`src/rtl/bus_master_if.sv`:
```
// Per-master bus interface: turns one core access into the req/grant/strobe/ready
// bus sequence, holding req_ low for the whole transaction, with optional timeout abort.
module bus_master_if #(
    parameter int ADDR_W  = 30,
    parameter int DATA_W  = 32,
    parameter int TO_W    = 8,
    parameter int TIMEOUT = 200
) (
    input  logic              clk,
    input  logic              reset,
    input  logic              core_req,
    input  logic              core_rw,
    input  logic [ADDR_W-1:0] core_addr,
    input  logic [DATA_W-1:0] core_wr_data,
    output logic [DATA_W-1:0] core_rd_data,
    output logic              core_busy,
    output logic              core_done,
    output logic              core_err,
    output logic              bus_req_,
    input  logic              bus_grnt_,
    output logic [ADDR_W-1:0] bus_addr,
    output logic              bus_as_,
    output logic              bus_rw,
    output logic [DATA_W-1:0] bus_wr_data,
    input  logic [DATA_W-1:0] bus_rd_data,
    input  logic              bus_rdy_
);

    typedef enum logic [1:0] {
        IDLE,
        REQ,
        ACCESS,
        WAIT
    } state_t;

    localparam bit            TO_EN   = (TIMEOUT != 0);
    localparam logic [TO_W-1:0] TO_LAST = TO_W'(TIMEOUT - 1);

    state_t          state;
    logic [TO_W-1:0] count;

    always_ff @(posedge clk) begin
        if (reset) begin
            state        <= IDLE;
            count        <= '0;
            bus_req_     <= 1'b1;
            bus_as_      <= 1'b1;
            bus_rw       <= 1'b1;
            bus_addr     <= '0;
            bus_wr_data  <= '0;
            core_rd_data <= '0;
            core_busy    <= 1'b0;
            core_done    <= 1'b0;
            core_err     <= 1'b0;
        end else begin
            core_done <= 1'b0;
            core_err  <= 1'b0;
            case (state)
                IDLE: begin
                    if (core_req) begin
                        bus_rw      <= core_rw;
                        bus_addr    <= core_addr;
                        bus_wr_data <= core_wr_data;
                        bus_req_    <= 1'b0;
                        core_busy   <= 1'b1;
                        state       <= REQ;
                    end
                end
                REQ: begin
                    // No timeout here: waiting on the arbiter is not a slave fault.
                    if (!bus_grnt_) begin
                        bus_as_ <= 1'b0;
                        count   <= '0;
                        state   <= ACCESS;
                    end
                end
                ACCESS: begin
                    bus_as_ <= 1'b1;
                    if (!bus_rdy_) begin
                        if (bus_rw) core_rd_data <= bus_rd_data;
                        core_done <= 1'b1;
                        bus_req_  <= 1'b1;
                        core_busy <= 1'b0;
                        state     <= IDLE;
                    end else begin
                        count <= count + 1'b1;
                        state <= WAIT;
                    end
                end
                WAIT: begin
                    // Ready on the expiry edge takes priority over the abort.
                    if (!bus_rdy_) begin
                        if (bus_rw) core_rd_data <= bus_rd_data;
                        core_done <= 1'b1;
                        bus_req_  <= 1'b1;
                        core_busy <= 1'b0;
                        state     <= IDLE;
                    end else if (TO_EN && count == TO_LAST) begin
                        core_done <= 1'b1;
                        core_err  <= 1'b1;
                        bus_req_  <= 1'b1;
                        core_busy <= 1'b0;
                        state     <= IDLE;
                    end else begin
                        count <= count + 1'b1;
                    end
                end
                default: state <= IDLE;
            endcase
        end
    end

endmodule

```
`config.mk`:
```
export PLATFORM = asap7
export DESIGN_NAME = bus_master_if
export DESIGN_NICKNAME = d
export VERILOG_FILES = /design/src/rtl/bus_master_if.sv
export SDC_FILE = /design/constraint.sdc
export NUM_CORES = 1
export LEC_CHECK = 0
export ABC_AREA = 1
export BUFFER_PORTS_ARGS = -buffer_cell BUFx4_ASAP7_75t_R
export CORE_ASPECT_RATIO = 0.6
export CORE_MARGIN = 1
export CORE_UTILIZATION = 55
export CORNER = TC
export CTS_BUF_LIST = BUFx8_ASAP7_75t_R BUFx16f_ASAP7_75t_R
export CTS_CLUSTER_SIZE = 20
export DETAILED_ROUTE_END_ITERATION = 16
export PLACE_DENSITY = 0.95
export SLEW_MARGIN = 20
export SYNTH_ARGS = -nofsm -noshare
export SYNTH_HDL_FRONTEND = slang
export SYNTH_SLANG_ARGS = --single-unit
```
`constraint.sdc`:
```
# times in ps, capacitances in fF
create_clock -name clk -period 345 [get_ports clk]
set_input_delay 17.25 -clock clk [delete_from_list [all_inputs] [get_ports clk]]
set_output_delay 17.25 -clock clk [all_outputs]
set_load 2 [all_outputs]
```
`asap7_excerpts/config.mk`:
```
# From asap7/config.mk (excerpt)
# A value set with ?= is a default, which the design's own settings replace.
export DONT_USE_CELLS          = *x1p*_ASAP7* *xp*_ASAP7*
export DONT_USE_CELLS          += SDF* ICG*
export MIN_ROUTING_LAYER       ?= M2
export MIN_CLK_ROUTING_LAYER   ?= M4
export MAX_ROUTING_LAYER       ?= M7
```
`asap7_excerpts/tech.lef`:
```
# From asap7/lef/asap7_tech_1x_201209.lef (excerpt)
LAYER M1
  TYPE ROUTING ;
  DIRECTION VERTICAL ;
  PITCH 0.036 ;
  WIDTH 0.018 ;
END M1
LAYER M2
  TYPE ROUTING ;
  DIRECTION HORIZONTAL ;
  WIDTH 0.018 ;
  PITCH 0.045 0.036 ;
END M2
LAYER M3
  TYPE ROUTING ;
  DIRECTION VERTICAL ;
  PITCH 0.036 ;
  WIDTH 0.018 ;
END M3
LAYER M4
  TYPE ROUTING ;
  DIRECTION HORIZONTAL ;
  PITCH 0.048 ;
  WIDTH 0.024 ;
END M4
LAYER M5
  TYPE ROUTING ;
  DIRECTION VERTICAL ;
  PITCH 0.048 ;
  WIDTH 0.024 ;
END M5
LAYER M6
  TYPE ROUTING ;
  DIRECTION HORIZONTAL ;
  PITCH 0.064 ;
  WIDTH 0.032 ;
END M6
LAYER M7
  TYPE ROUTING ;
  DIRECTION VERTICAL ;
  PITCH 0.064 ;
  WIDTH 0.032 ;
  TYPE ROUTING ;
  DIRECTION VERTICAL ;
END M7
# From asap7/lef/asap7sc7p5t_28_R_1x_220121a.lef (excerpt)
SITE asap7sc7p5t
  CLASS CORE ;
  SIZE 0.054 BY 0.270 ;
END asap7sc7p5t
```
`asap7_excerpts/setRC.tcl`:
```
# From asap7/setRC.tcl (excerpt)
# Resistance in kohm and capacitance in fF, per um of wire. Final timing uses extracted values instead.
set_layer_rc -layer M2 -resistance 4.62311E-02 -capacitance 1.84542E-01
set_layer_rc -layer M3 -resistance 3.63251E-02 -capacitance 1.53955E-01
set_layer_rc -layer M4 -resistance 2.03083E-02 -capacitance 1.89434E-01
set_layer_rc -layer M5 -resistance 1.93005E-02 -capacitance 1.71593E-01
set_layer_rc -layer M6 -resistance 1.18619E-02 -capacitance 1.76146E-01
set_layer_rc -layer M7 -resistance 1.25311E-02 -capacitance 1.47030E-01
set_wire_rc -signal -resistance 3.23151E-02 -capacitance 1.73323E-01
set_wire_rc -clock -resistance 5.13971E-02 -capacitance 1.44549E-01
```
`asap7_excerpts/cells.lib`:
```
/* An excerpt, not the whole library; the values are those that the flow read. It holds, for a
   selection of cell families, the type with the most total area after synthesis (run 1). It also
   covers part of the worst setup path after synthesis (run 1). Some of that path's arcs have their
   delay table, with only the index points near the path's slews and loads. Units and nominal
   conditions, the same in each file, are given once. Everything else is left out. */
/* asap7/lib/NLDM/asap7sc7p5t_AO_RVT_TT_nldm_211120.lib.gz */
library (asap7sc7p5t_AO_RVT_TT_nldm_211120) {
  delay_model : table_lookup;
  capacitive_load_unit (1,ff);
  leakage_power_unit : "1pW";
  time_unit : "1ps";
  voltage_unit : "1V";
  nom_temperature : 25;
  nom_voltage : 0.7;
  operating_conditions (PVT_0P7V_25C) {
    process : 1;
    temperature : 25;
    voltage : 0.7;
  }
  lu_table_template (delay_template_7x7_x1) {
    variable_1 : input_net_transition;
    variable_2 : total_output_net_capacitance;
  }
  cell (AOI21x1_ASAP7_75t_R) {
    area : 0.11664;
    pin (Y) {
      direction : output;
      function : "(!A1 * !B) + (!A2 * !B)";
      max_capacitance : 23.04;
      timing () {
        related_pin : "A2";
        timing_sense : negative_unate;
        timing_type : combinational;
        cell_fall (delay_template_7x7_x1) {
          index_1 ("20, 40");
          index_2 ("0.72, 1.44, 2.88");
          values ( \
            "10.9649, 13.3614, 17.7008", \
            "13.8808, 16.7794, 21.8327" \
          );
        }
      }
    }
    pin (A1) {
      direction : input;
      capacitance : 1.11252;
      rise_capacitance : 1.09883;
      fall_capacitance : 1.11252;
    }
    pin (A2) {
      direction : input;
      capacitance : 0.963289;
      rise_capacitance : 0.963289;
      fall_capacitance : 0.962465;
    }
    pin (B) {
      direction : input;
      capacitance : 1.13437;
      rise_capacitance : 1.13437;
      fall_capacitance : 1.1324;
    }
  }
}
/* asap7/lib/NLDM/asap7sc7p5t_INVBUF_RVT_TT_nldm_220122.lib.gz */
library (asap7sc7p5t_INVBUF_RVT_TT_nldm_211120) {
  lu_table_template (delay_template_7x7_x1) {
    variable_1 : input_net_transition;
    variable_2 : total_output_net_capacitance;
  }
  cell (INVx1_ASAP7_75t_R) {
    area : 0.04374;
    leakage_power () {
      value : 51.1588;
    }
    pin (Y) {
      direction : output;
      function : "!A";
      max_capacitance : 46.08;
      timing () {
        related_pin : "A";
        timing_sense : negative_unate;
        timing_type : combinational;
        cell_fall (delay_template_7x7_x1) {
          index_1 ("20, 40, 80");
          index_2 ("2.88, 5.76, 11.52");
          values ( \
            "18.4017, 27.697, 46.399", \
            "24.5832, 35.049, 53.655", \
            "33.1966, 47.1425, 68.0362" \
          );
        }
      }
    }
    pin (A) {
      direction : input;
      capacitance : 0.619928;
      rise_capacitance : 0.619928;
      fall_capacitance : 0.619647;
    }
  }
}
/* asap7/lib/NLDM/asap7sc7p5t_OA_RVT_TT_nldm_211120.lib.gz */
library (asap7sc7p5t_OA_RVT_TT_nldm_211120) {
  cell (OA21x2_ASAP7_75t_R) {
    area : 0.10206;
    leakage_power () {
      value : 177.822;
    }
    pin (Y) {
      direction : output;
      function : "(A1 * B) + (A2 * B)";
      max_capacitance : 92.16;
    }
    pin (A1) {
      direction : input;
      capacitance : 0.554684;
      rise_capacitance : 0.547145;
      fall_capacitance : 0.554684;
    }
    pin (A2) {
      direction : input;
      capacitance : 0.584891;
      rise_capacitance : 0.583924;
      fall_capacitance : 0.584891;
    }
    pin (B) {
      direction : input;
      capacitance : 0.572654;
      rise_capacitance : 0.572654;
      fall_capacitance : 0.565111;
    }
  }
}
/* asap7/lib/NLDM/asap7sc7p5t_SEQ_RVT_TT_nldm_220123.lib */
library (asap7sc7p5t_SEQ_RVT_TT_nldm_220123) {
  lu_table_template (delay_template_7x7) {
    variable_1 : input_net_transition;
    variable_2 : total_output_net_capacitance;
  }
  cell (DFFHQNx1_ASAP7_75t_R) {
    area : 0.2916;
    leakage_power () {
      value : 229.737;
    }
    pin (QN) {
      direction : output;
      function : "IQN";
      max_capacitance : 46.08;
      timing () {
        related_pin : "CLK";
        timing_sense : non_unate;
        timing_type : rising_edge;
        cell_rise (delay_template_7x7) {
          index_1 ("5, 10");
          index_2 ("2.88, 5.76, 11.52");
          values ( \
            "59.6949, 73.0025, 96.6372", \
            "61.4278, 74.7336, 98.3684" \
          );
        }
      }
    }
    pin (CLK) {
      direction : input;
      capacitance : 0.474736;
      rise_capacitance : 0.474467;
      fall_capacitance : 0.474736;
    }
    pin (D) {
      direction : input;
      capacitance : 0.558822;
      rise_capacitance : 0.558822;
      fall_capacitance : 0.555706;
    }
    ff (IQN,IQNN) {
      clocked_on : "CLK";
      next_state : "!D";
    }
  }
}
/* asap7/lib/NLDM/asap7sc7p5t_SIMPLE_RVT_TT_nldm_211120.lib.gz */
library (asap7sc7p5t_SIMPLE_RVT_TT_nldm_211120) {
  lu_table_template (delay_template_7x7_x1) {
    variable_1 : input_net_transition;
    variable_2 : total_output_net_capacitance;
  }
  cell (NAND2x1_ASAP7_75t_R) {
    area : 0.08748;
    pin (Y) {
      direction : output;
      function : "(!A) + (!B)";
      max_capacitance : 46.08;
      timing () {
        related_pin : "B";
        timing_sense : negative_unate;
        timing_type : combinational;
        cell_rise (delay_template_7x7_x1) {
          index_1 ("5, 10, 20, 40");
          index_2 ("0.72, 1.44, 2.88, 5.76");
          values ( \
            "8.419, 11.4826, 17.3441, 28.825", \
            "10.162, 13.1686, 19.0423, 30.5922", \
            "13.3084, 16.7799, 22.6515, 34.1504", \
            "17.7759, 22.5123, 29.8862, 41.8162" \
          );
        }
      }
    }
    pin (A) {
      direction : input;
      capacitance : 0.990183;
      rise_capacitance : 0.990183;
      fall_capacitance : 0.953971;
    }
    pin (B) {
      direction : input;
      capacitance : 0.990331;
      rise_capacitance : 0.988843;
      fall_capacitance : 0.990331;
    }
  }
  cell (NOR2x1_ASAP7_75t_R) {
    area : 0.08748;
    pin (Y) {
      direction : output;
      function : "(!A * !B)";
      max_capacitance : 46.08;
      timing () {
        related_pin : "A";
        timing_sense : negative_unate;
        timing_type : combinational;
        cell_fall (delay_template_7x7_x1) {
          index_1 ("20, 40, 80");
          index_2 ("0.72, 1.44");
          values ( \
            "13.661, 16.4268", \
            "18.1092, 21.9899", \
            "24.4864, 29.4085" \
          );
        }
      }
    }
    pin (A) {
      direction : input;
      capacitance : 1.00136;
      rise_capacitance : 0.963743;
      fall_capacitance : 1.00136;
    }
    pin (B) {
      direction : input;
      capacitance : 1.01718;
      rise_capacitance : 1.01718;
      fall_capacitance : 1.01471;
    }
  }
}
```
=== Cells and area after synthesis (run 1), for the excerpt's cell types ===
{| class="wikitable"
|+ Instances and area
! library cell !! count !! area of all instances (um^2)
|-
| DFFHQNx1 || 110 || 32.076
|-
| OA21x2 || 129 || 13.166
|-
| INVx1 || 119 || 5.205
|-
| NAND2x1 || 57 || 4.986
|-
| NOR2x1 || 22 || 1.925
|-
| AOI21x1 || 16 || 1.866
|-
| other types (18) || 93 || 9.667
|-
| total || 546 || 68.890
|}

=== Slew, load and delay along the worst setup path after synthesis (run 1) ===
OpenSTA, ideal clock, no wires.

* Path type: reg2reg
* Launch clock arrival: 0.0 ps

{| class="wikitable"
|+ Arc by arc
! library cell !! arc !! edge in and out !! input slew (ps) !! fanout !! load (fF) !! cell delay (ps)
|-
| DFFHQNx1 || CLK to QN || rise to rise || 0.0 || 5 || 3.99 || 63.1
|-
| INVx1 || A to Y || rise to fall || 46.3 || 4 || 3.41 || 28.0
|-
| NAND2x1 || B to Y || fall to rise || 32.4 || 1 || 0.96 || 17.5
|-
| NOR2x1 || A to Y || rise to fall || 23.7 || 1 || 0.99 || 15.6
|-
| NAND2x1 || B to Y || fall to rise || 15.5 || 2 || 1.51 || 15.4
|-
| OAI21x1 || A2 to Y || rise to fall || 20.9 || 2 || 3.06 || 18.6
|-
| NOR2x2 || B to Y || fall to rise || 26.7 || 7 || 6.87 || 26.1
|-
| AOI21x1 || A2 to Y || rise to fall || 36.9 || 1 || 2.04 || 18.3
|-
| NOR2x2 || B to Y || fall to rise || 22.2 || 1 || 0.56 || 10.5
|}

* Arrival: 213.1 ps
* Data required time: 324.7 ps
* Path slack: 111.6 ps

==> reports/metrics.csv, run 1 <==
metric,value,unit
cts_sinks,110,
vias,5845,
num_rows,31,
status,"finished, final reports clean",
grt_pass1_wl,2770,microns
yosysSeqAreaShare,46.6,%
min_path_type,in -> reg,
start_kind,register,
mappedNetlistNets,646,
r2r_cells,5,
dpl-instance-area,89.1,sq um
postCtsSetupBuffers,0,
io_pins,200,
finalPower,0.936,mW
drt-pass1-iter-count,3,
clk_path_buf_depth,2,
slew_viol_final,0,
die_area,175,sq um
insertion_delay,56,ps
finalCritPeriodShare,77.1,%
syn_inst,546,
startpoint,state[1]$_SDFFE_PP0P_,
die_h,10.7,microns
place_congestion,0.580,
crit_type,reg -> reg,
hold_buffers,94,
final_cell_count_no_fill,894,
gr-total-overflow,0,
die_w,16.4,microns
htree_levels,3,
worstSetupEndpointType,register,
root_buffer,BUFx8,
synthDistinctLibCells,24,
r2r_setup_slack,79,ps
avgSynthCellArea,0.126,sq um
period_minus_slack,266,ps
area_delta_synth_final,43.2,%
yosys_warnings,1,
leakagePower,99.8,nW
diodes,0,
synth_area,68.9,sq um
vias_per_cell,6.54,
finalWorstSetupSlack,78.9,ps
drt_iter0_drc,117,
clock.fmax,3760,MHz
pre_cts_ws,88.4,ps
required,397,ps
io_buffers,199,
cp_max_fo,27,
drive_gt1_share,59.3,%
post-dp-hpwl,1240,microns
route.detailed.drc,0,
ys_ff_latch,110,
grt_max_degree,64,
hp-start,reset,
groute.usage.overall,12.3,%
routedWlPerCell,1.95,microns
min_to,count[5]$_SDFFE_PP0P_,
rsz0062_at_grt,false,
clk_pin_slew,21,ps
cts_made_buffers,9,
final_util,81.7,%
hold_viol_final,0,
grt_pass1_vias,5694,
r2r-end,core_rd_data[4]$_SDFFE_PP0P_,
start_util,57.1,%
ctsResizeCount,0,
power.density,9490,nW/um^2
hold_depth,3,
skew,4.22,ps
core,121,sq um
finalSetupViolations,0,
slew_headroom,68.9,%
fillers,470,
dp_cells,782,
max_cap_viol_count,0,
final_area,98.6,sq um
r2r-start,state[1]$_SDFFE_PP0P_,
postRouteWirelength,1750,microns
setup_tns,0,ps
final_nets,927,
cts_tree,done,
ant_nets,0,
tightest_slew,99.5,ps
hold_ws,3.78,ps
ir_worst_vdd,0.00436,V
cp.arrival,318,ps
flip-flops by register name (all words and copies together), names as in the netlist:
signal        cells
bus_rw            1
bus_req_          1
core_rd_data     32
core_busy         1
bus_as_           1
bus_addr         30
core_done         1
count             8
state             2
core_err          1
bus_wr_data      32
Yosys cell counts:
library cell | n | area [sq um]
NAND2x2 | 2 | 0.292
BUFx4f | 1 | 0.117
AND5x1 | 1 | 0.117
BUFx2 | 15 | 1.09
NOR2x2 | 5 | 0.729
AOI211x1 | 1 | 0.175
OR2x2 | 2 | 0.175
INVx2 | 2 | 0.117
AND3x1 | 2 | 0.175
INVx1 | 119 | 5.21
BUFx3 | 13 | 1.14
DFFHQNx1 | 110 | 32.1
AND4x1 | 1 | 0.102
NAND2x1 | 57 | 4.99
OA211x2 | 32 | 3.73
OAI21x1 | 2 | 0.233
AOI21x1 | 16 | 1.87
NAND3x1 | 1 | 0.160
AO21x1 | 5 | 0.437
BUFx6f | 3 | 0.437
NOR2x1 | 22 | 1.92
AND2x2 | 3 | 0.262
OR3x1 | 2 | 0.175
OA21x2 | 129 | 13.2
cells by family after synthesis:
logic type	after synthesis	share of synthesized area, %
AOI/OAI and AO/OA	185	28.5
buffers and inverters	153	11.8
DFF	110	46.6
and+or+nand+nor	98	13.2
worst max-delay path, stage by stage, from the launching register on:
cell and delay (ps):
DFFHQNx1 82, NOR2x2 31, NAND2x2 45, BUFx6f 44, NAND2x1 14, OA211x2 37
cell type report:
| class | instances | area [sq um] | area share, % |
|---|---|---|---|
| Timing Repair Buffer | 302 | 28.2 | 28.6 |
| Clock buffer | 9 | 1.57 | 1.60 |
| Clock inverter | 7 | 0.904 | 0.917 |
| Tap cell | 62 | 1.81 | 1.83 |
| Sequential cell | 110 | 32.1 | 32.5 |
| Multi-Input combinational cell | 283 | 28.7 | 29.1 |
| Inverter | 121 | 5.34 | 5.41 |
metal layers:
| layer | part of all wire (%) | wire (microns) | up-vias | track usage [%] |
|---|---|---|---|---|
| M7 | 0 | 0 | - | 0 |
| M6 | 0 | 0 | 0 | 0 |
| M5 | 5.3 | 93 | 0 | 3.58 |
| M4 | 15 | 256 | 114 | 4.96 |
| M3 | 46 | 794 | 493 | 24.5 |
| M2 | 34 | 600 | 2960 | 26.9 |
| M1 | - | - | 2278 | - |
worst max-delay path by stage:
stage,to,slack (ps),cells after the start
after floorplan,count[6]$_SDFFE_PP0P_,112,8
after global placement,core_rd_data[25]$_SDFFE_PP0P_,93,5
after detailed placement,core_rd_data[22]$_SDFFE_PP0P_,88,5
after CTS,core_rd_data[24]$_SDFFE_PP0P_,84,5
after global routing,core_rd_data[4]$_SDFFE_PP0P_,72,5
final,core_rd_data[4]$_SDFFE_PP0P_,79,5
report_power, final:
group / switching [mW] / leakage (nW) / internal (mW)
Sequential: 0.0144 / 24.6 / 0.423
Clock: 0.139 / 3.01 / 0.102
Combinational: 0.111 / 72.2 / 0.148
Total: 0.264 / 99.8 / 0.672
placed cells by master, fill, tap and decap left out, types with 3 or more instances in the layout:
master    netlist  layout
NOR2x2          5       5
OA21x2        129     129
INVx1         119     119
OA211x2        32      32
BUFx6f          3       5
DFFHQNx1      110     110
AOI21x1        16      16
AND2x2          3       3
NOR2x1         22      22
BUFx4           0     199
BUFx8           0       9
BUFx2          15      96
NAND2x1        57      57
INVx2           2       3
AO21x1          5       5
Note: power is estimated with default switching activity, not from simulation.
==> run 2: changes to the inputs <==
--- a/config.mk
+++ b/config.mk
@@ -9,12 +9,12 @@
 export BUFFER_PORTS_ARGS = -buffer_cell BUFx4_ASAP7_75t_R
 export CORE_ASPECT_RATIO = 0.6
 export CORE_MARGIN = 1
-export CORE_UTILIZATION = 55
+export CORE_UTILIZATION = 46
 export CORNER = TC
 export CTS_BUF_LIST = BUFx8_ASAP7_75t_R BUFx16f_ASAP7_75t_R
 export CTS_CLUSTER_SIZE = 20
 export DETAILED_ROUTE_END_ITERATION = 16
-export PLACE_DENSITY = 0.95
+export PLACE_DENSITY = 0.86
 export SLEW_MARGIN = 20
 export SYNTH_ARGS = -nofsm -noshare
 export SYNTH_HDL_FRONTEND = slang
==> constraint.sdc (replaced) <==
# times in ps, capacitances in fF
create_clock -name clk -period 220 [get_ports clk]
set_input_delay 11 -clock clk [delete_from_list [all_inputs] [get_ports clk]]
set_output_delay 11 -clock clk [all_outputs]
set_load 2 [all_outputs]
==> run 2 against run 1 <==
  * The run now ends with setup timing unresolved
  * Sequential cell count unchanged
  * Final cell count grew 10%
  * Highest routed layer unchanged
  * Count of clock-buffer cells in the layout is the same
  * Critical path type unchanged
  * First-iteration DRC count is 19% lower
  * Setup slack worse by 96 ps
  * Non-clock buffer count is 82 higher
  * Core utilization fell by 7.8 points
  * Design area is 8.5% higher
  * Critical endpoint is now count[6]$_SDFFE_PP0P_
  * Power up 62%
  * Worst hold slack got worse by 1.7 ps
  * Register-to-register slack lost 96 ps
  * Clock power grew 57%
==> reports/metrics.csv, run 2 (synthesized netlist as in run 1, its figures left out) <==
metric,value,unit,change
status,"complete, but fails checks",,"was finished, final reports clean"
failed_checks,setup timing,,
cts_sinks,110,,unchanged
leakagePower,113,nW,was 99.8 nW
groute.usage.overall,10.9,%,was 12.3%
core,145,sq um,was 121 sq um
hold_viol_final,0,,unchanged
seq_area,32.1,sq um,unchanged
cts_made_buffers,9,,unchanged
vias,6287,,was 5845
min_path_type,in -> reg,,unchanged
route.detailed.drc,0,,unchanged
insertion_delay,56,ps,about the same
area_delta_synth_final,55.3,%,was 43.2%
start_kind,register,,unchanged
finalPower,1.52,mW,was 0.936 mW
place_congestion,0.568,,was 0.580
dpl-instance-area,92.5,sq um,was 89.1 sq um
netSwitchingFraction,28.2,%,about the same
postRouteWirelength,1940,microns,was 1750 microns
diodes,0,,unchanged
io_buffers,199,,unchanged
htree_levels,3,,unchanged
slew_headroom,74.3,%,was 68.9%
cp_max_fo,5,,was 27
finalSetupViolations,53,,was 0
wl_m3,928,microns,was 794 microns
final_common_cell,BUFx4,,unchanged
clk_pin_slew,21,ps,about the same
ant_nets,0,,unchanged
critPathMaxStageDelay,64,ps,was 82 ps
comb_power_share,30.2,%,was 27.6%
power_frac_seq,44.9,%,was 46.7%
slowest_stage,DFFHQNx1,,unchanged
start_util,47.6,%,was 57.1%
clk_path_buf_depth,2,,unchanged
worstSetupEndpointType,register,,unchanged
final_area,107,sq um,was 98.6 sq um
die_w,17.8,microns,was 16.4 microns
fillers,652,,was 470
period_minus_slack,237,ps,was 266 ps
slew_viol_final,0,,unchanged
crit_type,reg -> reg,,unchanged
finalCritPeriodShare,108,%,was 77.1%
die_h,11.5,microns,was 10.7 microns
pwr-share-clk,24.9,%,was 25.7%
power.density,14200,nW/um^2,was 9490 nW/um^2
clock.fmax,4220,MHz,was 3760 MHz
cts_tree,done,,unchanged
grt_max_degree,55,,was 64
routedWlPerCell,1.98,microns,was 1.95 microns
final_nets,1010,,was 927
finalWorstSetupSlack,-16.7,ps,was 78.9 ps
gr-total-overflow,0,,unchanged
skew,3.99,ps,was 4.22 ps
reg_top3,"bus_wr_data x32, core_rd_data x32, bus_addr x30",,unchanged
p_sw,0.428,mW,was 0.264 mW
num_rows,34,,was 31
max_cap_viol_count,0,,unchanged
tightest_slew,82.2,ps,was 99.5 ps
io_pins,200,,unchanged
wl_m2,690,microns,was 600 microns
multi_input_area,29.0,sq um,was 28.7 sq um
vias_per_cell,6.40,,was 6.54
ir_worst_vdd,0.00593,V,was 0.00436 V
rsz0062_at_grt,true,,was false
p_int,1.09,mW,was 0.672 mW
final_cell_mix,"BUFx4 (199), OA21x2 (129), BUFx2 (129)",,"was BUFx4 (199), OA21x2 (129), INVx1 (119)"
drt-pass1-iter-count,3,,unchanged
wl_m4,243,microns,was 256 microns
path_cells,NOR2x2 > BUFx3 > NAND2x1 > NOR2x1 > AOI21x1 > NAND2x2 > AOI21x1 > NOR2x2,,was NOR2x2 > NAND2x2 > BUFx6f > NAND2x1 > OA211x2
drt_iter0_drc,95,,was 117
grt_pass1_wl,2920,microns,was 2770 microns
required,263,ps,was 397 ps
post-dp-hpwl,1300,microns,was 1240 microns
drive_gt1_share,63.5,%,was 59.3%
cp.arrival,280,ps,was 318 ps
grt_pass1_vias,5975,,was 5694
root_buffer,BUFx8,,unchanged
die_area,204,sq um,was 175 sq um
[run 2: changes by cell type in the layout (fill, tap and decap cells not counted), moves of 2 or more]
cell / previous run / this run
BUFx3: 2 / 39
BUFx12f: 0 / 2
BUFx6f: 5 / 15
INVx2: 3 / 6
NAND2x2: 2 / 4
BUFx2: 96 / 129
INVx1: 119 / 116
[run 2: power by group through the flow]
| stage | Clock, mW | Sequential [mW] | Combinational, mW |
|---|---|---|---|
| 2_1_floorplan | 0 | 0.704 | 0.234 |
| 3_3_place_gp | 0 | 0.705 | 0.392 |
| 3_5_place_dp | 0 | 0.706 | 0.396 |
| 4_1_cts | 0.381 | 0.682 | 0.431 |
| 5_1_grt | 0.396 | 0.685 | 0.476 |
| 6_report | 0.378 | 0.683 | 0.458 |
[run 2: metal layers]
layer	vias to the layer above	global-route usage, %	share of wire (%)
M7	-	0	0
M6	0	0	0
M5	0	3.10	4.2
M4	121	4.50	13
M3	480	21.5	48
M2	3241	24.0	35
M1	2445	-	-
[run 2: cell type report]
class                           count  share of cell area, %
Inverter                          121                   5.04
Sequential cell                   110                   30.0
Clock buffer                        9                   1.47
Tap cell                           68                   1.85
Clock inverter                      7                   1.04
Timing Repair Buffer              384                   33.5
Multi-Input combinational cell    284                   27.1
[run 2: worst paths after layout]
check / from / endpoint / slack, ps / depth (start not counted)
min: core_wr_data[4] / bus_wr_data[4]$_SDFFE_PP0P_ / 2 / 3
min reg2reg: core_busy$_SDFFE_PP0P_ / core_busy$_SDFFE_PP0P_ / 52 / 1
max reg2reg: count[0]$_SDFFE_PP0P_ / count[6]$_SDFFE_PP0P_ / -17 / 8
max: count[0]$_SDFFE_PP0P_ / count[6]$_SDFFE_PP0P_ / -17 / 8
[run 2: critical path: cells and delay by family, from the launching register on]
family	cells	cell delay, ps
AOI/OAI and AO/OA	2	45
and+or+nand+nor	5	91
DFF	1	64
buffers and inverters	1	22
[run 2: through the flow]
| step | util [%] | instances | setup TNS [ps] | hold slack [ps] | setup WS (ps) |
|---|---|---|---|---|---|
| 2_1_floorplan | - | 546 | -57.7 | 21.8 | -8.43 |
| 4_1_cts | 71.3 | 943 | -42.3 | 0.00515 | -8.73 |
| 3_5_place_dp | 63.9 | 818 | -82.8 | 45.9 | -13.7 |
| 3_3_place_gp | 63.9 | 818 | -28.0 | 45.8 | -5.69 |
| 6_report | 73.9 | 983 | -255 | 2.05 | -16.7 |
| 5_1_grt | 73.9 | 983 | -508 | -0.295 | -21.4 |
[run 2: what timing repair did]
item	4_1_cts	5_1_grt
resized for setup	0	19
gates cloned	0	9
setup buffers	4	9
endpoints found under the setup margin	16	57
hold buffers	105	22
pin swaps	2	28
hold endpoints to repair	96	22
==> run 3: changes to the inputs <==
--- a/config.mk
+++ b/config.mk
@@ -5,16 +5,15 @@
 export SDC_FILE = /design/constraint.sdc
 export NUM_CORES = 1
 export LEC_CHECK = 0
-export ABC_AREA = 1
 export BUFFER_PORTS_ARGS = -buffer_cell BUFx4_ASAP7_75t_R
 export CORE_ASPECT_RATIO = 0.6
 export CORE_MARGIN = 1
-export CORE_UTILIZATION = 46
+export CORE_UTILIZATION = 45
 export CORNER = TC
 export CTS_BUF_LIST = BUFx8_ASAP7_75t_R BUFx16f_ASAP7_75t_R
 export CTS_CLUSTER_SIZE = 20
 export DETAILED_ROUTE_END_ITERATION = 16
-export PLACE_DENSITY = 0.86
+export PLACE_DENSITY = 0.85
 export SLEW_MARGIN = 20
 export SYNTH_ARGS = -nofsm -noshare
 export SYNTH_HDL_FRONTEND = slang
==> run 3 against run 2 <==
  * The run still ends with setup timing unresolved
  * Non-clock buffer count fell by 30
  * Fmax fell by 7.5%
  * Highest routed layer unchanged
  * Critical path type unchanged
  * Via count fell by 4.7%
==> reports/metrics.csv, run 3 <==
metric,value,unit,change
status,"complete, but fails checks",,unchanged
failed_checks,setup timing,,unchanged
clk_pin_slew,21,ps,about the same
io_buffers,199,,unchanged
core,143,sq um,was 145 sq um
die_h,11.4,microns,was 11.5 microns
grt_pass1_wl,2880,microns,was 2920 microns
reg_top3,"bus_wr_data x32, core_rd_data x32, bus_addr x30",,unchanged
comb_power_share,27.6,%,was 30.2%
slew_viol_final,0,,unchanged
htree_levels,3,,unchanged
pwr-share-clk,27.0,%,was 24.9%
die_w,17.6,microns,was 17.8 microns
vias,5993,,was 6287
root_buffer,BUFx8,,unchanged
synthAdderAreaFrac,0,%,unchanged
die_area,200,sq um,was 204 sq um
ir_worst_vdd,0.00668,V,was 0.00593 V
insertion_delay,56,ps,about the same
finalPower,1.52,mW,about the same
power_frac_seq,45.4,%,was 44.9%
diodes,0,,unchanged
cp.arrival,299,ps,was 280 ps
synth_xor_area_share,0,%,unchanged
period_minus_slack,256,ps,was 237 ps
synth_area,65.7,sq um,was 68.9 sq um
p_sw,0.428,mW,about the same
cts_made_buffers,9,,unchanged
cts_tree,done,,unchanged
worstSetupEndpointType,register,,unchanged
synthFlopType,DFFHQNx1,,unchanged
synth.top_cell.area_share,48.8,%,was 46.6%
yosysMostFrequentCell,INVx1,,was OA21x2
crit_type,reg -> reg,,unchanged
setup_tns,-1876,ps,was -255 ps
routedWlPerCell,2.07,microns,was 1.98 microns
num_rows,34,,unchanged
synth_comb_area_leader,simple AND/OR/NAND/NOR gates,,was compound AO/OA/AOI/OAI gates
start_util,46.0,%,was 47.6%
synthDistinctLibCells,23,,was 24
clk_path_buf_depth,2,,unchanged
required,264,ps,was 263 ps
clock.fmax,3910,MHz,was 4220 MHz
final_cell_mix,"BUFx4 (202), INVx1 (111), DFFHQNx1 (110)",,"was BUFx4 (199), OA21x2 (129), BUFx2 (129)"
tightest_slew,60.1,ps,was 82.2 ps
cts_sinks,110,,unchanged
finalCritPeriodShare,116,%,was 108%
synth_compound_area_share,18.6,%,was 28.5%
drt_iter0_drc,126,,was 95
finalSetupViolations,108,,was 53
yosys-top-cells-area,"DFFHQNx1 (49%), OA211x2 (17%), NAND2x1 (13%), INVx1 (7.6%), BUFx2 (3.8%)",,"was DFFHQNx1 (47%), OA21x2 (19%), INVx1 (7.6%), NAND2x1 (7.2%), OA211x2 (5.4%)"
max_cap_viol_count,0,,unchanged
p_int,1.09,mW,about the same
yosysTopAreaCell,DFFHQNx1,,unchanged
power.density,14100,nW/um^2,was 14200 nW/um^2
synthSimpleGateAreaFrac,20.9,%,was 13.2%
min_path_type,in -> reg,,unchanged
skew,3.82,ps,was 3.99 ps
ys_async_sr_fraction,0,%,unchanged
postRouteWirelength,1890,microns,was 1940 microns
hold_ws,1.94,ps,was 2.05 ps
leakagePower,112,nW,was 113 nW
vias_per_cell,6.55,,was 6.40
slew_headroom,81.2,%,was 74.3%
route.detailed.drc,0,,unchanged
place_congestion,0.591,,was 0.568
area_delta_synth_final,64.1,%,was 55.3%
netSwitchingFraction,28.2,%,about the same
cp_max_fo,6,,was 5
synthTopCellsByCount,"INVx1 (114), DFFHQNx1 (110), NAND2x1 (99)",,"was OA21x2 (129), INVx1 (119), DFFHQNx1 (110)"
yosys_warnings,1,,unchanged
r2r_setup_slack,-36,ps,was -17 ps
ys_ff_latch,110,,unchanged
gr-total-overflow,0,,unchanged
hold_viol_final,0,,unchanged
grt_max_degree,49,,was 55
finalWorstSetupSlack,-35.8,ps,was -16.7 ps
ant_nets,0,,unchanged
grt_pass1_vias,5837,,was 5975
rsz0062_at_grt,true,,unchanged
final_util,75.5,%,was 73.9%
post-dp-hpwl,1210,microns,was 1300 microns
syn_inst,512,,was 546
drt-pass1-iter-count,3,,unchanged
yosysSeqAreaShare,48.8,%,was 46.6%
start_kind,register,,unchanged
groute.usage.overall,11.2,%,was 10.9%
final_nets,942,,was 1010
drive_gt1_share,64.7,%,was 63.5%
final_common_cell,BUFx4,,unchanged
avgSynthCellArea,0.128,sq um,was 0.126 sq um
io_pins,200,,unchanged
mappedNetlistNets,612,,was 646
## run 3: changes by cell type after synthesis, moves of 12 or more
cell,before,now
AOI21x1,16,3
OA211x2,32,94
OA21x2,129,2
NOR2x1,22,3
BUFx3,13,1
NAND2x1,57,99
BUFx2,15,34
## run 3: final timing paths
check,endpoint,startpoint,cells past startpoint
setup / recovery,count[0]$_SDFFE_PP0P_,count[2]$_SDFFE_PP0P_,6
hold / removal,bus_rw$_SDFFE_PP1P_,core_rw,3
setup reg to reg,count[0]$_SDFFE_PP0P_,count[2]$_SDFFE_PP0P_,6
hold reg to reg,core_busy$_SDFFE_PP0P_,core_busy$_SDFFE_PP0P_,1
## run 3: cells by family after synthesis
family	after synthesis
flops	110
simple gates	146
buf+inv	150
compound gates	106
## run 3: critical path: stages, from the launching register on
cell	delay, ps
DFFHQNx1	57
OR4x1	39
OR5x1	50
BUFx3	28
AOI21x1	27
AO21x1	23
AND2x2	19
## run 3: cell type report
cell class | count | area, sq um
Timing Repair Buffer | 354 | 35.7
Fill cell | 580 | 34.9
Sequential cell | 110 | 32.1
Multi-Input combinational cell | 253 | 30.0
Inverter | 114 | 5.07
Tap cell | 68 | 1.98
Clock buffer | 10 | 1.90
Clock inverter | 6 | 1.04
## run 3: power by group through the flow
stage	registers [mW]	clock network [mW]	logic, mW
after global placement	0.704	0	0.316
after floorplan	0.702	0	0.189
after detailed placement	0.706	0	0.319
after CTS	0.689	0.413	0.410
after global routing	0.693	0.430	0.437
final	0.691	0.410	0.419
## run 3: repair_timing
action / 4_1_cts / 5_1_grt
setup buffers: 5 / 3
hold buffers: 96 / 0
gates resized for setup: 71 / 34
hold endpoints to repair: 98 / 0
endpoints found under the setup margin: 96 / 101
cloned: 15 / 4
pin swaps: 53 / 31
## run 3: per-layer routing
metal	share of wire (%)	wire length, microns	global-route usage [%]
M4	14	266	4.84
M2	36	677	26.0
M5	4.2	79	3.26
M6	0	0	0
M7	0	0	0
M3	46	867	21.0
## run 3: per-stage QoR
step | cell area, sq um | setup WS, ps | cells
after floorplan | 68.1 | -65.6 | 512
after global placement | 90.2 | -42.1 | 779
after detailed placement | 90.2 | -45.2 | 779
after CTS | 106 | -31.1 | 911
after global routing | 108 | -39.6 | 915
final | 108 | -35.8 | 915
